<file path="src/rtl/regfile_pkg.sv">
// Shared register-file constants for the operand-fetch stage and its scoreboard.
package regfile_pkg;

  localparam int unsigned DEF_WIDTH   = 32;
  localparam int unsigned DEF_REGBITS = 5;
  localparam int unsigned NUM_REGS    = 1 << DEF_REGBITS;
  // r0 reads as zero and is never tracked as busy.
  localparam int unsigned REG_ZERO    = 0;

  // Register count for an arbitrary address width.
  function automatic int unsigned num_regs(input int unsigned bits);
    return 1 << bits;
  endfunction

endpackage

</file>
<file path="src/rtl/reg_scoreboard.sv">
// Pending-write scoreboard: one busy bit per register, with two hazard queries
// that already account for a writeback landing in the current cycle.
module reg_scoreboard
  import regfile_pkg::*;
#(
  parameter int unsigned REGBITS = DEF_REGBITS
) (
  input  logic               clk,
  input  logic               reset,
  input  logic               flush,
  input  logic               set_en,
  input  logic [REGBITS-1:0] set_addr,
  input  logic               clr_en,
  input  logic [REGBITS-1:0] clr_addr,
  input  logic [REGBITS-1:0] q1_addr,
  input  logic [REGBITS-1:0] q2_addr,
  output logic               q1_hazard,
  output logic               q2_hazard
);

  localparam int unsigned N = num_regs(REGBITS);
  localparam logic [REGBITS-1:0] Zero = REGBITS'(REG_ZERO);

  logic [N-1:0] busy_q, busy_d;

  // Next busy vector: clear from writeback first, then set from issue so set wins.
  always_comb begin
    busy_d = busy_q;
    if (flush) begin
      busy_d = '0;
    end else begin
      if (clr_en) busy_d[clr_addr] = 1'b0;
      if (set_en && (set_addr != Zero)) busy_d[set_addr] = 1'b1;
    end
    busy_d[REG_ZERO] = 1'b0;
  end

  // Busy vector register.
  always_ff @(posedge clk or posedge reset) begin
    if (reset) busy_q <= '0;
    else       busy_q <= busy_d;
  end

  // A writeback to the queried register this cycle resolves the hazard via bypass.
  assign q1_hazard = (q1_addr != Zero) && busy_q[q1_addr] && !(clr_en && (clr_addr == q1_addr));
  assign q2_hazard = (q2_addr != Zero) && busy_q[q2_addr] && !(clr_en && (clr_addr == q2_addr));

endmodule

</file>
<file path="src/rtl/regread_stage.sv">
// Operand-fetch stage: regfile read, writeback bypass, hazard stall and a
// single registered output entry toward execute.
module regread_stage
  import regfile_pkg::*;
#(
  parameter int unsigned WIDTH   = DEF_WIDTH,
  parameter int unsigned REGBITS = DEF_REGBITS
) (
  input  logic               clk,
  input  logic               reset,
  input  logic               flush,
  input  logic               in_valid,
  output logic               in_ready,
  input  logic [REGBITS-1:0] in_rs,
  input  logic [REGBITS-1:0] in_rt,
  input  logic [REGBITS-1:0] in_rd,
  input  logic               in_wen,
  output logic [REGBITS-1:0] ra1,
  output logic [REGBITS-1:0] ra2,
  input  logic [WIDTH-1:0]   rd1,
  input  logic [WIDTH-1:0]   rd2,
  input  logic               wb_en,
  input  logic [REGBITS-1:0] wb_addr,
  input  logic [WIDTH-1:0]   wb_data,
  output logic               out_valid,
  input  logic               out_ready,
  output logic [WIDTH-1:0]   out_a,
  output logic [WIDTH-1:0]   out_b,
  output logic [REGBITS-1:0] out_rd,
  output logic               out_wen
);

  localparam logic [REGBITS-1:0] Zero = REGBITS'(REG_ZERO);

  logic               haz_rs, haz_rt;
  logic               accept;
  logic [WIDTH-1:0]   op_a, op_b;

  logic               out_valid_q;
  logic [WIDTH-1:0]   out_a_q, out_b_q;
  logic [REGBITS-1:0] out_rd_q;
  logic               out_wen_q;

  assign ra1 = in_rs;
  assign ra2 = in_rt;

  reg_scoreboard #(
    .REGBITS (REGBITS)
  ) u_sb (
    .clk       (clk),
    .reset     (reset),
    .flush     (flush),
    .set_en    (accept && in_wen),
    .set_addr  (in_rd),
    .clr_en    (wb_en),
    .clr_addr  (wb_addr),
    .q1_addr   (in_rs),
    .q2_addr   (in_rt),
    .q1_hazard (haz_rs),
    .q2_hazard (haz_rt)
  );

  assign in_ready = !flush && (!out_valid_q || out_ready) && !haz_rs && !haz_rt;
  assign accept   = in_valid && in_ready;

  // Operand select: r0 is zero, a same-cycle writeback overrides the stale regfile data.
  always_comb begin
    op_a = rd1;
    op_b = rd2;
    if (in_rs == Zero)                       op_a = '0;
    else if (wb_en && (wb_addr == in_rs))    op_a = wb_data;
    if (in_rt == Zero)                       op_b = '0;
    else if (wb_en && (wb_addr == in_rt))    op_b = wb_data;
  end

  // Output entry: load on accept, drop on consume or flush, otherwise hold.
  always_ff @(posedge clk or posedge reset) begin
    if (reset) begin
      out_valid_q <= 1'b0;
      out_a_q     <= '0;
      out_b_q     <= '0;
      out_rd_q    <= '0;
      out_wen_q   <= 1'b0;
    end else if (accept) begin
      out_valid_q <= 1'b1;
      out_a_q     <= op_a;
      out_b_q     <= op_b;
      out_rd_q    <= in_rd;
      out_wen_q   <= in_wen;
    end else if (flush || out_ready) begin
      out_valid_q <= 1'b0;
    end
  end

  assign out_valid = out_valid_q;
  assign out_a     = out_a_q;
  assign out_b     = out_b_q;
  assign out_rd    = out_rd_q;
  assign out_wen   = out_wen_q;

endmodule

</file>
<file path="config.mk">
export PLATFORM = asap7
export DESIGN_NAME = regread_stage
export DESIGN_NICKNAME = d
export VERILOG_FILES = /design/src/rtl/regfile_pkg.sv /design/src/rtl/reg_scoreboard.sv /design/src/rtl/regread_stage.sv
export SDC_FILE = /design/constraint.sdc
export NUM_CORES = 1
export LEC_CHECK = 0
export BUFFER_PORTS_ARGS = -buffer_cell BUFx2_ASAP7_75t_R
export CORE_MARGIN = 1.5
export CORE_UTILIZATION = 50
export CORNER = BC
export CTS_BUF_LIST = BUFx4_ASAP7_75t_R BUFx8_ASAP7_75t_R
export DETAILED_ROUTE_END_ITERATION = 8
export PLACE_DENSITY = 0.77
export SLEW_MARGIN = 20
export SYNTH_ARGS = -nofsm -noshare
export SYNTH_HDL_FRONTEND = slang
export SYNTH_SLANG_ARGS = --single-unit
export TNS_END_PERCENT = 5
</file>
<file path="constraint.sdc">
# times in ps, capacitances in fF
create_clock -name clk -period 380 [get_ports clk]
set_clock_uncertainty 5 [all_clocks]
set_input_delay 95 -clock clk [delete_from_list [all_inputs] [get_ports clk]]
set_output_delay 95 -clock clk [all_outputs]
set_load 2 [all_outputs]
</file>
==> flow_summary.ini, run 1 <==
[clocking]
post_cts.resized_instances = 0
clock_tree.htree_level_count = 3
clock_sinks = 102
cts.clk_slew.worst_paths_ps = 19
cts_buffers = 9
post_cts_setup_repair_buffer_count = 0
cts_tree = done
clock_tree.root_cell = BUFx4_ASAP7_75t_R
clockBufferDepth = 2
number_of_hold_buffers_added_after_cts = 0
clk_latency_ps = 50

[yosys]
synth_warnings = 1
syn_area_per_cell_um2 = 0.131
postSynth.topFlopCell = DFFASRHQNx1_ASAP7_75t_R
synth_sequential_area_ratio_pct = 39.0
synth_cell_types = 31
synth_seq_cells = 102
synthesis.instances = 758
synth_largest_area_cell = DFFASRHQNx1_ASAP7_75t_R
post_synth_main_area_contributors = DFFASRHQNx1_ASAP7_75t_R, AOI21x1_ASAP7_75t_R, AO21x1_ASAP7_75t_R
netlist.area_leader.share_pct = 39.0
postSynth.asyncResetShare_pct = 100
mappedNetlistArea_um2 = 99.3

[die]
placementRows = 51
die_area_um2 = 292
die_y_um = 17.1
io_pins = 205
horizontal_extent_of_the_die_um = 17.1
initial_utilization_pct = 51.3
fp.coreArea_um2 = 193

[drt]
totalWireLength_um = 2570
detail_route.wl_per_cell_um = 2.23
total_vias_in_the_final_route = 8156
dr_drc_count = 0
initialDrtViolationCount = 174
length_of_the_first_detailed_routing_pass_in_iterations = 4
vias_per_cell = 7.09
route.antenna.remaining_nets = 0

[placement]
dp_hpwl_um = 2050
routability_congestion_estimate_from_global_placement = 0.588
io_buffers = 204
post-place-ws_ps = 9.54
post_dp_cell_area_um2 = 120

[setup_path]
crit_family = buffers and inverters
timing.critical_path.slowest_cell_delay_ps = 25
worstRegToRegCells = 10
start_kind = input pin
critPathBufInv = 5
crit_path_cell_count = 10
ordered_cell_list_for_the_critical_path = BUFx2 -> BUFx6f -> INVx1 -> BUFx3 -> AO21x1 -> AOI221x1 -> AO21x1 -> OA211x2 -> NOR3x1 -> BUFx2
rr_startpoint = u_sb.busy_q[31]
r2r_end = out_a[21]
critical_path_arrival_ps = 274
setup.worst_path.end = in_ready
critical_path.startpoint = in_rs[0]
criticalPathCategory = in -> out
highest_fanout_seen_on_the_critical_path = 20
cp_data_required_time_ps = 280
worst_path_max_delay_cell = OA211x2_ASAP7_75t_R
crit_path_end_kind = output port
r2r_setup_slack_ps = 95

[power_and_ir_drop]
vdd_ir_drop_max_mv = 3.12
power.share.sequential_pct = 45.4
power_density_nw_per_um2 = 10200
p_comb_share_pct = 37.8
power_switching_share_pct = 37.0
power_frac_clock_pct = 16.8
p_int_w = 0.000782
p_leak_nw = 61.2
net_switching_w = 0.000459
power_w = 0.00124

[finish]
layout-drive-gt1-share_pct = 36.2
syn2layout_area_growth_pct = 22.4
fin_area_um2 = 121
layout.filler_cells = 1104
finalNetCount = 1167
num_antenna_cells = 0

[sta]
slew-limit-headroom_pct = 56.1
max_clock_freq_mhz = 2680
report.final.slew_viol_count = 0
hold_viol = 0
rsz0062_at_grt = no
setup_tns_ps = 0
fin_crit_sh_pct = 98.3
timing.final.setup_violations = 0
fin_crit_period_ps = 374
worst_slew_pin_slew_ps = 140
layout_setup_ws_ps = 6.49

[grt]
grt_first_pass_wirelength_um = 3850
grt.overflow.total = 0
first_global_vias = 7262
grt_max_degree = 39
global_route.usage.total_pct = 10.4

[min_path]
min-delay-path-class = reg -> reg

[outcome]
run_status = finished, final reports clean

[flow_run]
max_cap_viol_count = 0
-- synthesized netlist by cell type, drive strengths merged, types with 3 or more instances --
cell type	n
AND2	85
AND3	23
AND5	4
AO21	86
AO22	26
AO32	5
AOI21	153
AOI211	3
BUF	65
DFFASRHQN	102
INV	108
NAND2	31
NOR2	3
NOR3	4
OA21	9
OA211	14
OR3	8
OR4	8
OR5	3
XOR2	10
-- power by group through the flow --
stage | combinational (W) | sequential, W | clock, W
after floorplan | 0.000291 | 0.000570 | 0
after global placement | 0.000470 | 0.000574 | 0
after detailed placement | 0.000473 | 0.000576 | 0
after CTS | 0.000474 | 0.000565 | 0.000210
after global routing | 0.000493 | 0.000571 | 0.000220
final | 0.000469 | 0.000564 | 0.000208
-- sequential cells by signal (all words and copies together), names as in the netlist --
signal	count
out_valid	1
out_wen	1
out_b	32
out_rd	5
u_sb.busy_q	31
out_a	32
-- per-layer routing --
| layer | wire length (um) | share of wire, % | GRT usage [%] | vias up |
|---|---|---|---|---|
| M7 | 0 | 0 | 0 | - |
| M6 | 0 | 0 | 0 | 2 |
| M5 | 145 | 5.7 | 3.79 | 2 |
| M4 | 311 | 12 | 2.69 | 138 |
| M3 | 1180 | 46 | 20.0 | 604 |
| M2 | 927 | 36 | 24.6 | 4400 |
| M1 | - | - | - | 3010 |
-- metrics by stage --
step | utilization [%] | hold slack, ps | cells
global route | 62.8 | 35.6 | 1150
global placement | 62.1 | 33.9 | 1135
CTS | 62.8 | 34.4 | 1150
detailed placement | 62.1 | 34.3 | 1135
finish | 62.8 | 34.0 | 1150
floorplan | - | 33.0 | 859
-- cells by family after synthesis --
| logic type | after synthesis | synth area share [%] |
|---|---|---|
| compound gates | 302 | 33.7 |
| buf+inv | 173 | 10.0 |
| simple gates | 170 | 15.6 |
| flops | 102 | 39.0 |
| xor+xnor | 10 | 1.62 |
| other cells | 1 | 0.0441 |
-- worst min path at each step --
stage / from / end / slack [ps] / cells after the start
detailed placement: out_b[9] / out_b[9] / 34 / 1
global placement: out_b[16] / out_b[16] / 34 / 1
finish: out_a[13] / out_a[13] / 34 / 1
floorplan: out_a[31] / out_a[31] / 33 / 1
global route: out_b[7] / out_b[7] / 36 / 1
CTS: out_b[9] / out_b[9] / 34 / 1
-- cells in the final DEF, fill, tap and decap left out, types with 4 or more instances in the layout --
cell type / n
AND2x2_ASAP7_75t_R: 85
BUFx3_ASAP7_75t_R: 23
XOR2x2_ASAP7_75t_R: 10
TIEHIx1_ASAP7_75t_R: 102
OA21x2_ASAP7_75t_R: 9
AO21x1_ASAP7_75t_R: 86
BUFx6f_ASAP7_75t_R: 12
NAND2x1_ASAP7_75t_R: 31
AND3x1_ASAP7_75t_R: 23
AO32x1_ASAP7_75t_R: 5
AO22x1_ASAP7_75t_R: 26
AOI21x1_ASAP7_75t_R: 153
NOR3x1_ASAP7_75t_R: 4
AND5x1_ASAP7_75t_R: 4
OA211x2_ASAP7_75t_R: 14
OR3x1_ASAP7_75t_R: 7
BUFx2_ASAP7_75t_R: 204
OR4x1_ASAP7_75t_R: 7
DFFASRHQNx1_ASAP7_75t_R: 102
INVx1_ASAP7_75t_R: 107
BUFx4_ASAP7_75t_R: 11
-- final cells by class --
class / instances / area [um^2] / area share (%)
repair buffers: 239 / 18.6 / 15.3
inverters: 108 / 4.74 / 3.90
well taps: 102 / 2.97 / 2.45
multi-input cells: 482 / 50.6 / 41.6
clock buffers: 11 / 1.12 / 0.924
flip-flops and latches: 102 / 38.7 / 31.8
clock inverters: 4 / 0.292 / 0.240
tie cells: 102 / 4.46 / 3.67
No activity file was read; power rests on OpenSTA's default activity.
==> inputs of run 2 (changes only) <==
--- a/config.mk
+++ b/config.mk
@@ -5,11 +5,12 @@
 export SDC_FILE = /design/constraint.sdc
 export NUM_CORES = 1
 export LEC_CHECK = 0
+export ABC_CLOCK_PERIOD_IN_PS = 380
 export BUFFER_PORTS_ARGS = -buffer_cell BUFx2_ASAP7_75t_R
 export CORE_MARGIN = 1.5
 export CORE_UTILIZATION = 50
 export CORNER = BC
-export CTS_BUF_LIST = BUFx4_ASAP7_75t_R BUFx8_ASAP7_75t_R
+export CTS_BUF_LIST = BUFx16f_ASAP7_75t_R
 export DETAILED_ROUTE_END_ITERATION = 8
 export PLACE_DENSITY = 0.77
 export SLEW_MARGIN = 20
==> flow_summary.ini, run 2 (synthesized netlist as in run 1, its figures left out) <==
[clocking]
clockBufferDepth = 2
cts_tree = done
post_cts.resized_instances = 0
cts_buffers = 9
clock_tree.root_cell = BUFx16f_ASAP7_75t_R
clk_latency_ps = 40
cts.clk_slew.worst_paths_ps = 9
number_of_hold_buffers_added_after_cts = 0
clock_tree.htree_level_count = 3
clock_sinks = 102
post_cts_setup_repair_buffer_count = 0

[sta]
hold_viol = 0
max_clock_freq_mhz = 2680
rsz0062_at_grt = no
setup_tns_ps = 0
timing.final.setup_violations = 0
fin_crit_sh_pct = 98.3
worst_slew_pin_slew_ps = 140
fin_crit_period_ps = 374
slew-limit-headroom_pct = 56.2
report.final.slew_viol_count = 0

[power_and_ir_drop]
power_frac_clock_pct = 26.8
net_switching_w = 0.000484
power_switching_share_pct = 34.2
power_density_nw_per_um2 = 11500
p_comb_share_pct = 33.1
p_leak_nw = 63.3
vdd_ir_drop_max_mv = 4.52
power.share.sequential_pct = 40.1
p_int_w = 0.000932

[setup_path]
crit_path_end_kind = output port
crit_family = buffers and inverters
criticalPathCategory = in -> out
ordered_cell_list_for_the_critical_path = BUFx2 -> BUFx6f -> INVx1 -> BUFx3 -> AO21x1 -> AOI221x1 -> AO21x1 -> OA211x2 -> NOR3x1 -> BUFx2
critical_path_arrival_ps = 274
highest_fanout_seen_on_the_critical_path = 20
cp_data_required_time_ps = 280
timing.critical_path.slowest_cell_delay_ps = 25
worst_path_max_delay_cell = OA211x2_ASAP7_75t_R
start_kind = input pin
critPathBufInv = 5

[finish]
ff_latch_area_um2 = 38.7
final_common_cell = BUFx2_ASAP7_75t_R
syn2layout_area_growth_pct = 24.3
multi_input_area_um2 = 50.6
finalNetCount = 1167
layout.filler_cells = 1091
fin_area_um2 = 123
layout_common_cells = BUFx2_ASAP7_75t_R, AOI21x1_ASAP7_75t_R, INVx1_ASAP7_75t_R, DFFASRHQNx1_ASAP7_75t_R, TIEHIx1_ASAP7_75t_R
num_antenna_cells = 0
layout-drive-gt1-share_pct = 36.0

[flow_run]
max_cap_viol_count = 0

[outcome]
run_status = finished, final reports clean

[die]
horizontal_extent_of_the_die_um = 17.1
die_y_um = 17.1
initial_utilization_pct = 51.3
io_pins = 205
placementRows = 51
fp.coreArea_um2 = 193
die_area_um2 = 292

[placement]
routability_congestion_estimate_from_global_placement = 0.588
io_buffers = 204
post_dp_cell_area_um2 = 120
dp_hpwl_um = 2050

[grt]
grt_max_degree = 39
grt_first_pass_wirelength_um = 3860
global_route.usage.total_pct = 10.4
first_global_vias = 7264
grt.overflow.total = 0

[drt]
vias_per_cell = 7.07
totalWireLength_um = 2570
total_vias_in_the_final_route = 8134
detail_route.wl_per_cell_um = 2.24
wl_m3_um = 1190
drt-m2-wl_um = 922
route.antenna.remaining_nets = 0
initialDrtViolationCount = 211
m4WireLength_um = 318
dr.max_layer_used = M5
length_of_the_first_detailed_routing_pass_in_iterations = 4
dr_drc_count = 0

[min_path]
min-delay-path-class = reg -> reg
run 2: layer usage:
metal | vias to the layer above | track usage, %
M3 | 602 | 20.2
M7 | - | 0
M6 | 0 | 0
M1 | 3010 | -
M4 | 127 | 2.87
M5 | 0 | 3.70
M2 | 4395 | 24.5
run 2: final timing paths:
kind,cells past startpoint,slack (ps),to,start
min in group asynchronous,2,74,out_b[25],reset
worst min register to register,1,34,out_a[13],out_a[13]
worst min-delay path,1,34,out_a[13],out_a[13]
worst max register to register,9,92,out_b[9],u_sb.busy_q[6]
worst max-delay path,10,6,in_ready,in_rs[0]
max in group asynchronous,3,211,out_a[5],reset
run 2: power groups by stage:
stage          logic [W]  registers, W  clock network [W]
2_1_floorplan   0.000291      0.000570                  0
3_3_place_gp    0.000470      0.000574                  0
3_5_place_dp    0.000473      0.000576                  0
4_1_cts         0.000474      0.000569           0.000382
5_1_grt         0.000493      0.000575           0.000393
6_report        0.000469      0.000568           0.000379
run 2: through the flow:
stage / power, W / cells / hold WS [ps] / worst slack [ps] / utilization (%)
CTS: 0.00143 / 1150 / 34.5 / 8.98 / 63.8
finish: 0.00142 / 1150 / 34.2 / 6.38 / 63.8
detailed placement: 0.00105 / 1135 / 34.3 / 9.54 / 62.1
global route: 0.00146 / 1150 / 35.3 / 2.99 / 63.8
floorplan: 0.000861 / 859 / 33.0 / 17.2 / -
global placement: 0.00104 / 1135 / 33.9 / 10.4 / 62.1
run 2: area by class of cell:
| type | count | area share (%) |
|---|---|---|
| multi-input cells | 482 | 41.0 |
| flip-flops and latches | 102 | 31.4 |
| repair buffers | 239 | 15.1 |
| inverters | 108 | 3.84 |
| tie cells | 102 | 3.62 |
| well taps | 102 | 2.41 |
| clock buffers | 9 | 2.34 |
| clock inverters | 6 | 0.307 |
==> inputs of run 3 (changes only) <==
--- a/config.mk
+++ b/config.mk
@@ -5,6 +5,7 @@
 export SDC_FILE = /design/constraint.sdc
 export NUM_CORES = 1
 export LEC_CHECK = 0
+export ABC_AREA = 1
 export ABC_CLOCK_PERIOD_IN_PS = 380
 export BUFFER_PORTS_ARGS = -buffer_cell BUFx2_ASAP7_75t_R
 export CORE_MARGIN = 1.5
@@ -12,7 +13,7 @@
 export CORNER = BC
 export CTS_BUF_LIST = BUFx16f_ASAP7_75t_R
 export DETAILED_ROUTE_END_ITERATION = 8
-export PLACE_DENSITY = 0.77
+export PLACE_DENSITY = 0.76
 export SLEW_MARGIN = 20
 export SYNTH_ARGS = -nofsm -noshare
 export SYNTH_HDL_FRONTEND = slang
==> flow_summary.ini, run 3 <==
[outcome]
run_status = finished, final reports clean

[sta]
report.final.slew_viol_count = 0
setup_tns_ps = 0
fin_crit_period_ps = 364
fin_crit_sh_pct = 95.8
rsz0062_at_grt = no
worst_slew_pin_slew_ps = 157
max_clock_freq_mhz = 2750
slew-limit-headroom_pct = 50.9
layout_setup_ws_ps = 15.8
hold_viol = 0
timing.final.setup_violations = 0

[drt]
initialDrtViolationCount = 243
vias_per_cell = 7.13
total_vias_in_the_final_route = 8801
route.antenna.remaining_nets = 0
dr_drc_count = 0
length_of_the_first_detailed_routing_pass_in_iterations = 2
totalWireLength_um = 2770
detail_route.wl_per_cell_um = 2.24

[yosys]
mappedNetlistArea_um2 = 107
post_synth_main_area_contributors = DFFASRHQNx1_ASAP7_75t_R, AO21x1_ASAP7_75t_R, NOR2x1_ASAP7_75t_R
postSynth.topFlopCell = DFFASRHQNx1_ASAP7_75t_R
synth_cell_types = 28
synthesis.instances = 858
synth_largest_area_cell = DFFASRHQNx1_ASAP7_75t_R
synthTopCellsByCount = AO21x1_ASAP7_75t_R, INVx1_ASAP7_75t_R, DFFASRHQNx1_ASAP7_75t_R
synth_seq_cells = 102
syn_area_per_cell_um2 = 0.125
postSynth.asyncResetShare_pct = 100
synth_sequential_area_ratio_pct = 36.1
netlist.area_leader.share_pct = 36.1
yosys.cell_count.top_type = AO21x1_ASAP7_75t_R
synth_warnings = 1

[die]
fp.coreArea_um2 = 209
initial_utilization_pct = 51.4
horizontal_extent_of_the_die_um = 17.6
die_y_um = 17.6
die_area_um2 = 311
io_pins = 205
placementRows = 53

[setup_path]
crit_path_end_kind = output port
worst_path_max_delay_cell = INVx2_ASAP7_75t_R
critical_path_arrival_ps = 264
highest_fanout_seen_on_the_critical_path = 12
crit_family = buffers and inverters
critical_path.startpoint = in_rt[0]
criticalPathCategory = in -> out
rr_startpoint = u_sb.busy_q[2]
r2r_setup_slack_ps = 117
timing.critical_path.slowest_cell_delay_ps = 28
ordered_cell_list_for_the_critical_path = BUFx2 -> INVx2 -> AND2x2 -> NOR2x1 -> OAI21x1 -> NOR2x1 -> OAI21x1 -> OAI21x1 -> NOR2x1 -> BUFx2
critPathBufInv = 3
cp_data_required_time_ps = 280
start_kind = input pin

[power_and_ir_drop]
power_density_nw_per_um2 = 10800
p_leak_nw = 63.0
vdd_ir_drop_max_mv = 4.07

[placement]
post-place-ws_ps = 18.4
routability_congestion_estimate_from_global_placement = 0.556
dp_hpwl_um = 2100
io_buffers = 204
dp.cells = 1218

[clocking]
clockBufferDepth = 2
clock_sinks = 102
clock_tree.root_cell = BUFx16f_ASAP7_75t_R
post_cts.resized_instances = 0
cts_buffers = 9
number_of_hold_buffers_added_after_cts = 0
cts_tree = done
cts.clk_slew.worst_paths_ps = 11
post_cts_setup_repair_buffer_count = 0
clk_latency_ps = 40
clock_tree.htree_level_count = 3

[grt]
grt-busiest-layer = M2
grt_use_m4_pct = 3.22
global_route.usage.total_pct = 10.4
grt.overflow.total = 0
grtUsagem3_pct = 19.9
grt_first_pass_wirelength_um = 4110
grt_max_degree = 45
groute.layer.m2.usage_pct = 24.5
first_global_vias = 7686

[finish]
layoutNonFillerInstCount = 1234
num_antenna_cells = 0
syn2layout_area_growth_pct = 22.2
layout-drive-gt1-share_pct = 30.6
final_util_pct = 62.8
final_common_cell = BUFx2_ASAP7_75t_R
layout_common_cells = BUFx2_ASAP7_75t_R, AO21x1_ASAP7_75t_R, INVx1_ASAP7_75t_R, DFFASRHQNx1_ASAP7_75t_R, TIEHIx1_ASAP7_75t_R
finalNetCount = 1246

[flow_run]
max_cap_viol_count = 0

[min_path]
min-delay-path-class = reg -> reg
hold_path.startpoint = u_sb.busy_q[29]
==> run 3: path summary, 6_finish.rpt <==
| path | to | depth (start not counted) |
|---|---|---|
| max | in_ready | 10 |
| min | u_sb.busy_q[29] | 2 |
| max reg2reg | u_sb.busy_q[30] | 11 |
| min reg2reg | u_sb.busy_q[29] | 2 |
| max in group asynchronous | out_a[26] | 3 |
| min in group asynchronous | out_b[0] | 2 |
==> run 3: cell type report <==
type,count,area (um^2)
fill,1200,77.7
multi-input combinational,560,57.1
tap,106,3.09
inverter,116,5.15
clock buffer,9,2.89
tie,102,4.46
clock inverter,7,1.50
sequential,102,38.7
timing repair buffer,232,18.1
==> run 3: cells by family (layout without fill, tap and decap cells) <==
group                     count (synthesis)  in the layout  synth area share, %
AOI/OAI and AO/OA                       316            316                 29.8
and+or+nand+nor                         234            234                 22.0
xor gates and xnor gates                 10             10                 1.50
buffers and inverters                   195            364                 10.6
other                                     1            102               0.0408
DFF                                     102            102                 36.1
==> run 3: stage by stage <==
step | area [um^2] | power (W) | hold WS (ps)
global route | 131 | 0.00146 | 46.0
detailed placement | 127 | 0.000994 | 44.2
global placement | 127 | 0.000989 | 43.9
CTS | 131 | 0.00142 | 44.5
finish | 131 | 0.00141 | 44.6
floorplan | 112 | 0.000832 | 42.2
==> run 3: worst register-to-register path, stage delays in order (launching register included) <==
cell and delay (ps):
DFFASRHQNx1_ASAP7_75t_R 45, INVx1_ASAP7_75t_R 16, OAI21x1_ASAP7_75t_R 10, NOR2x1_ASAP7_75t_R 11
OAI21x1_ASAP7_75t_R 9, NAND3x1_ASAP7_75t_R 16, NOR2x1_ASAP7_75t_R 10, NOR2x1_ASAP7_75t_R 17
NOR3x2_ASAP7_75t_R 20, BUFx24_ASAP7_75t_R 25, NAND3x1_ASAP7_75t_R 59, AOI21x1_ASAP7_75t_R 9
==> run 3: power by group <==
| part | internal [W] | total, W | switching (W) |
|---|---|---|---|
| clock | 0.000234 | 0.000426 | 0.000192 |
| combinational | 0.000245 | 0.000504 | 0.000258 |
| sequential | 0.000423 | 0.000483 | 0.0000599 |
==> run 3: per-layer routing <==
layer	vias up	wire [um]
M7	-	0
M2	4667	959
M5	6	156
M3	692	1260
M1	3288	-
M6	4	0
M4	144	384
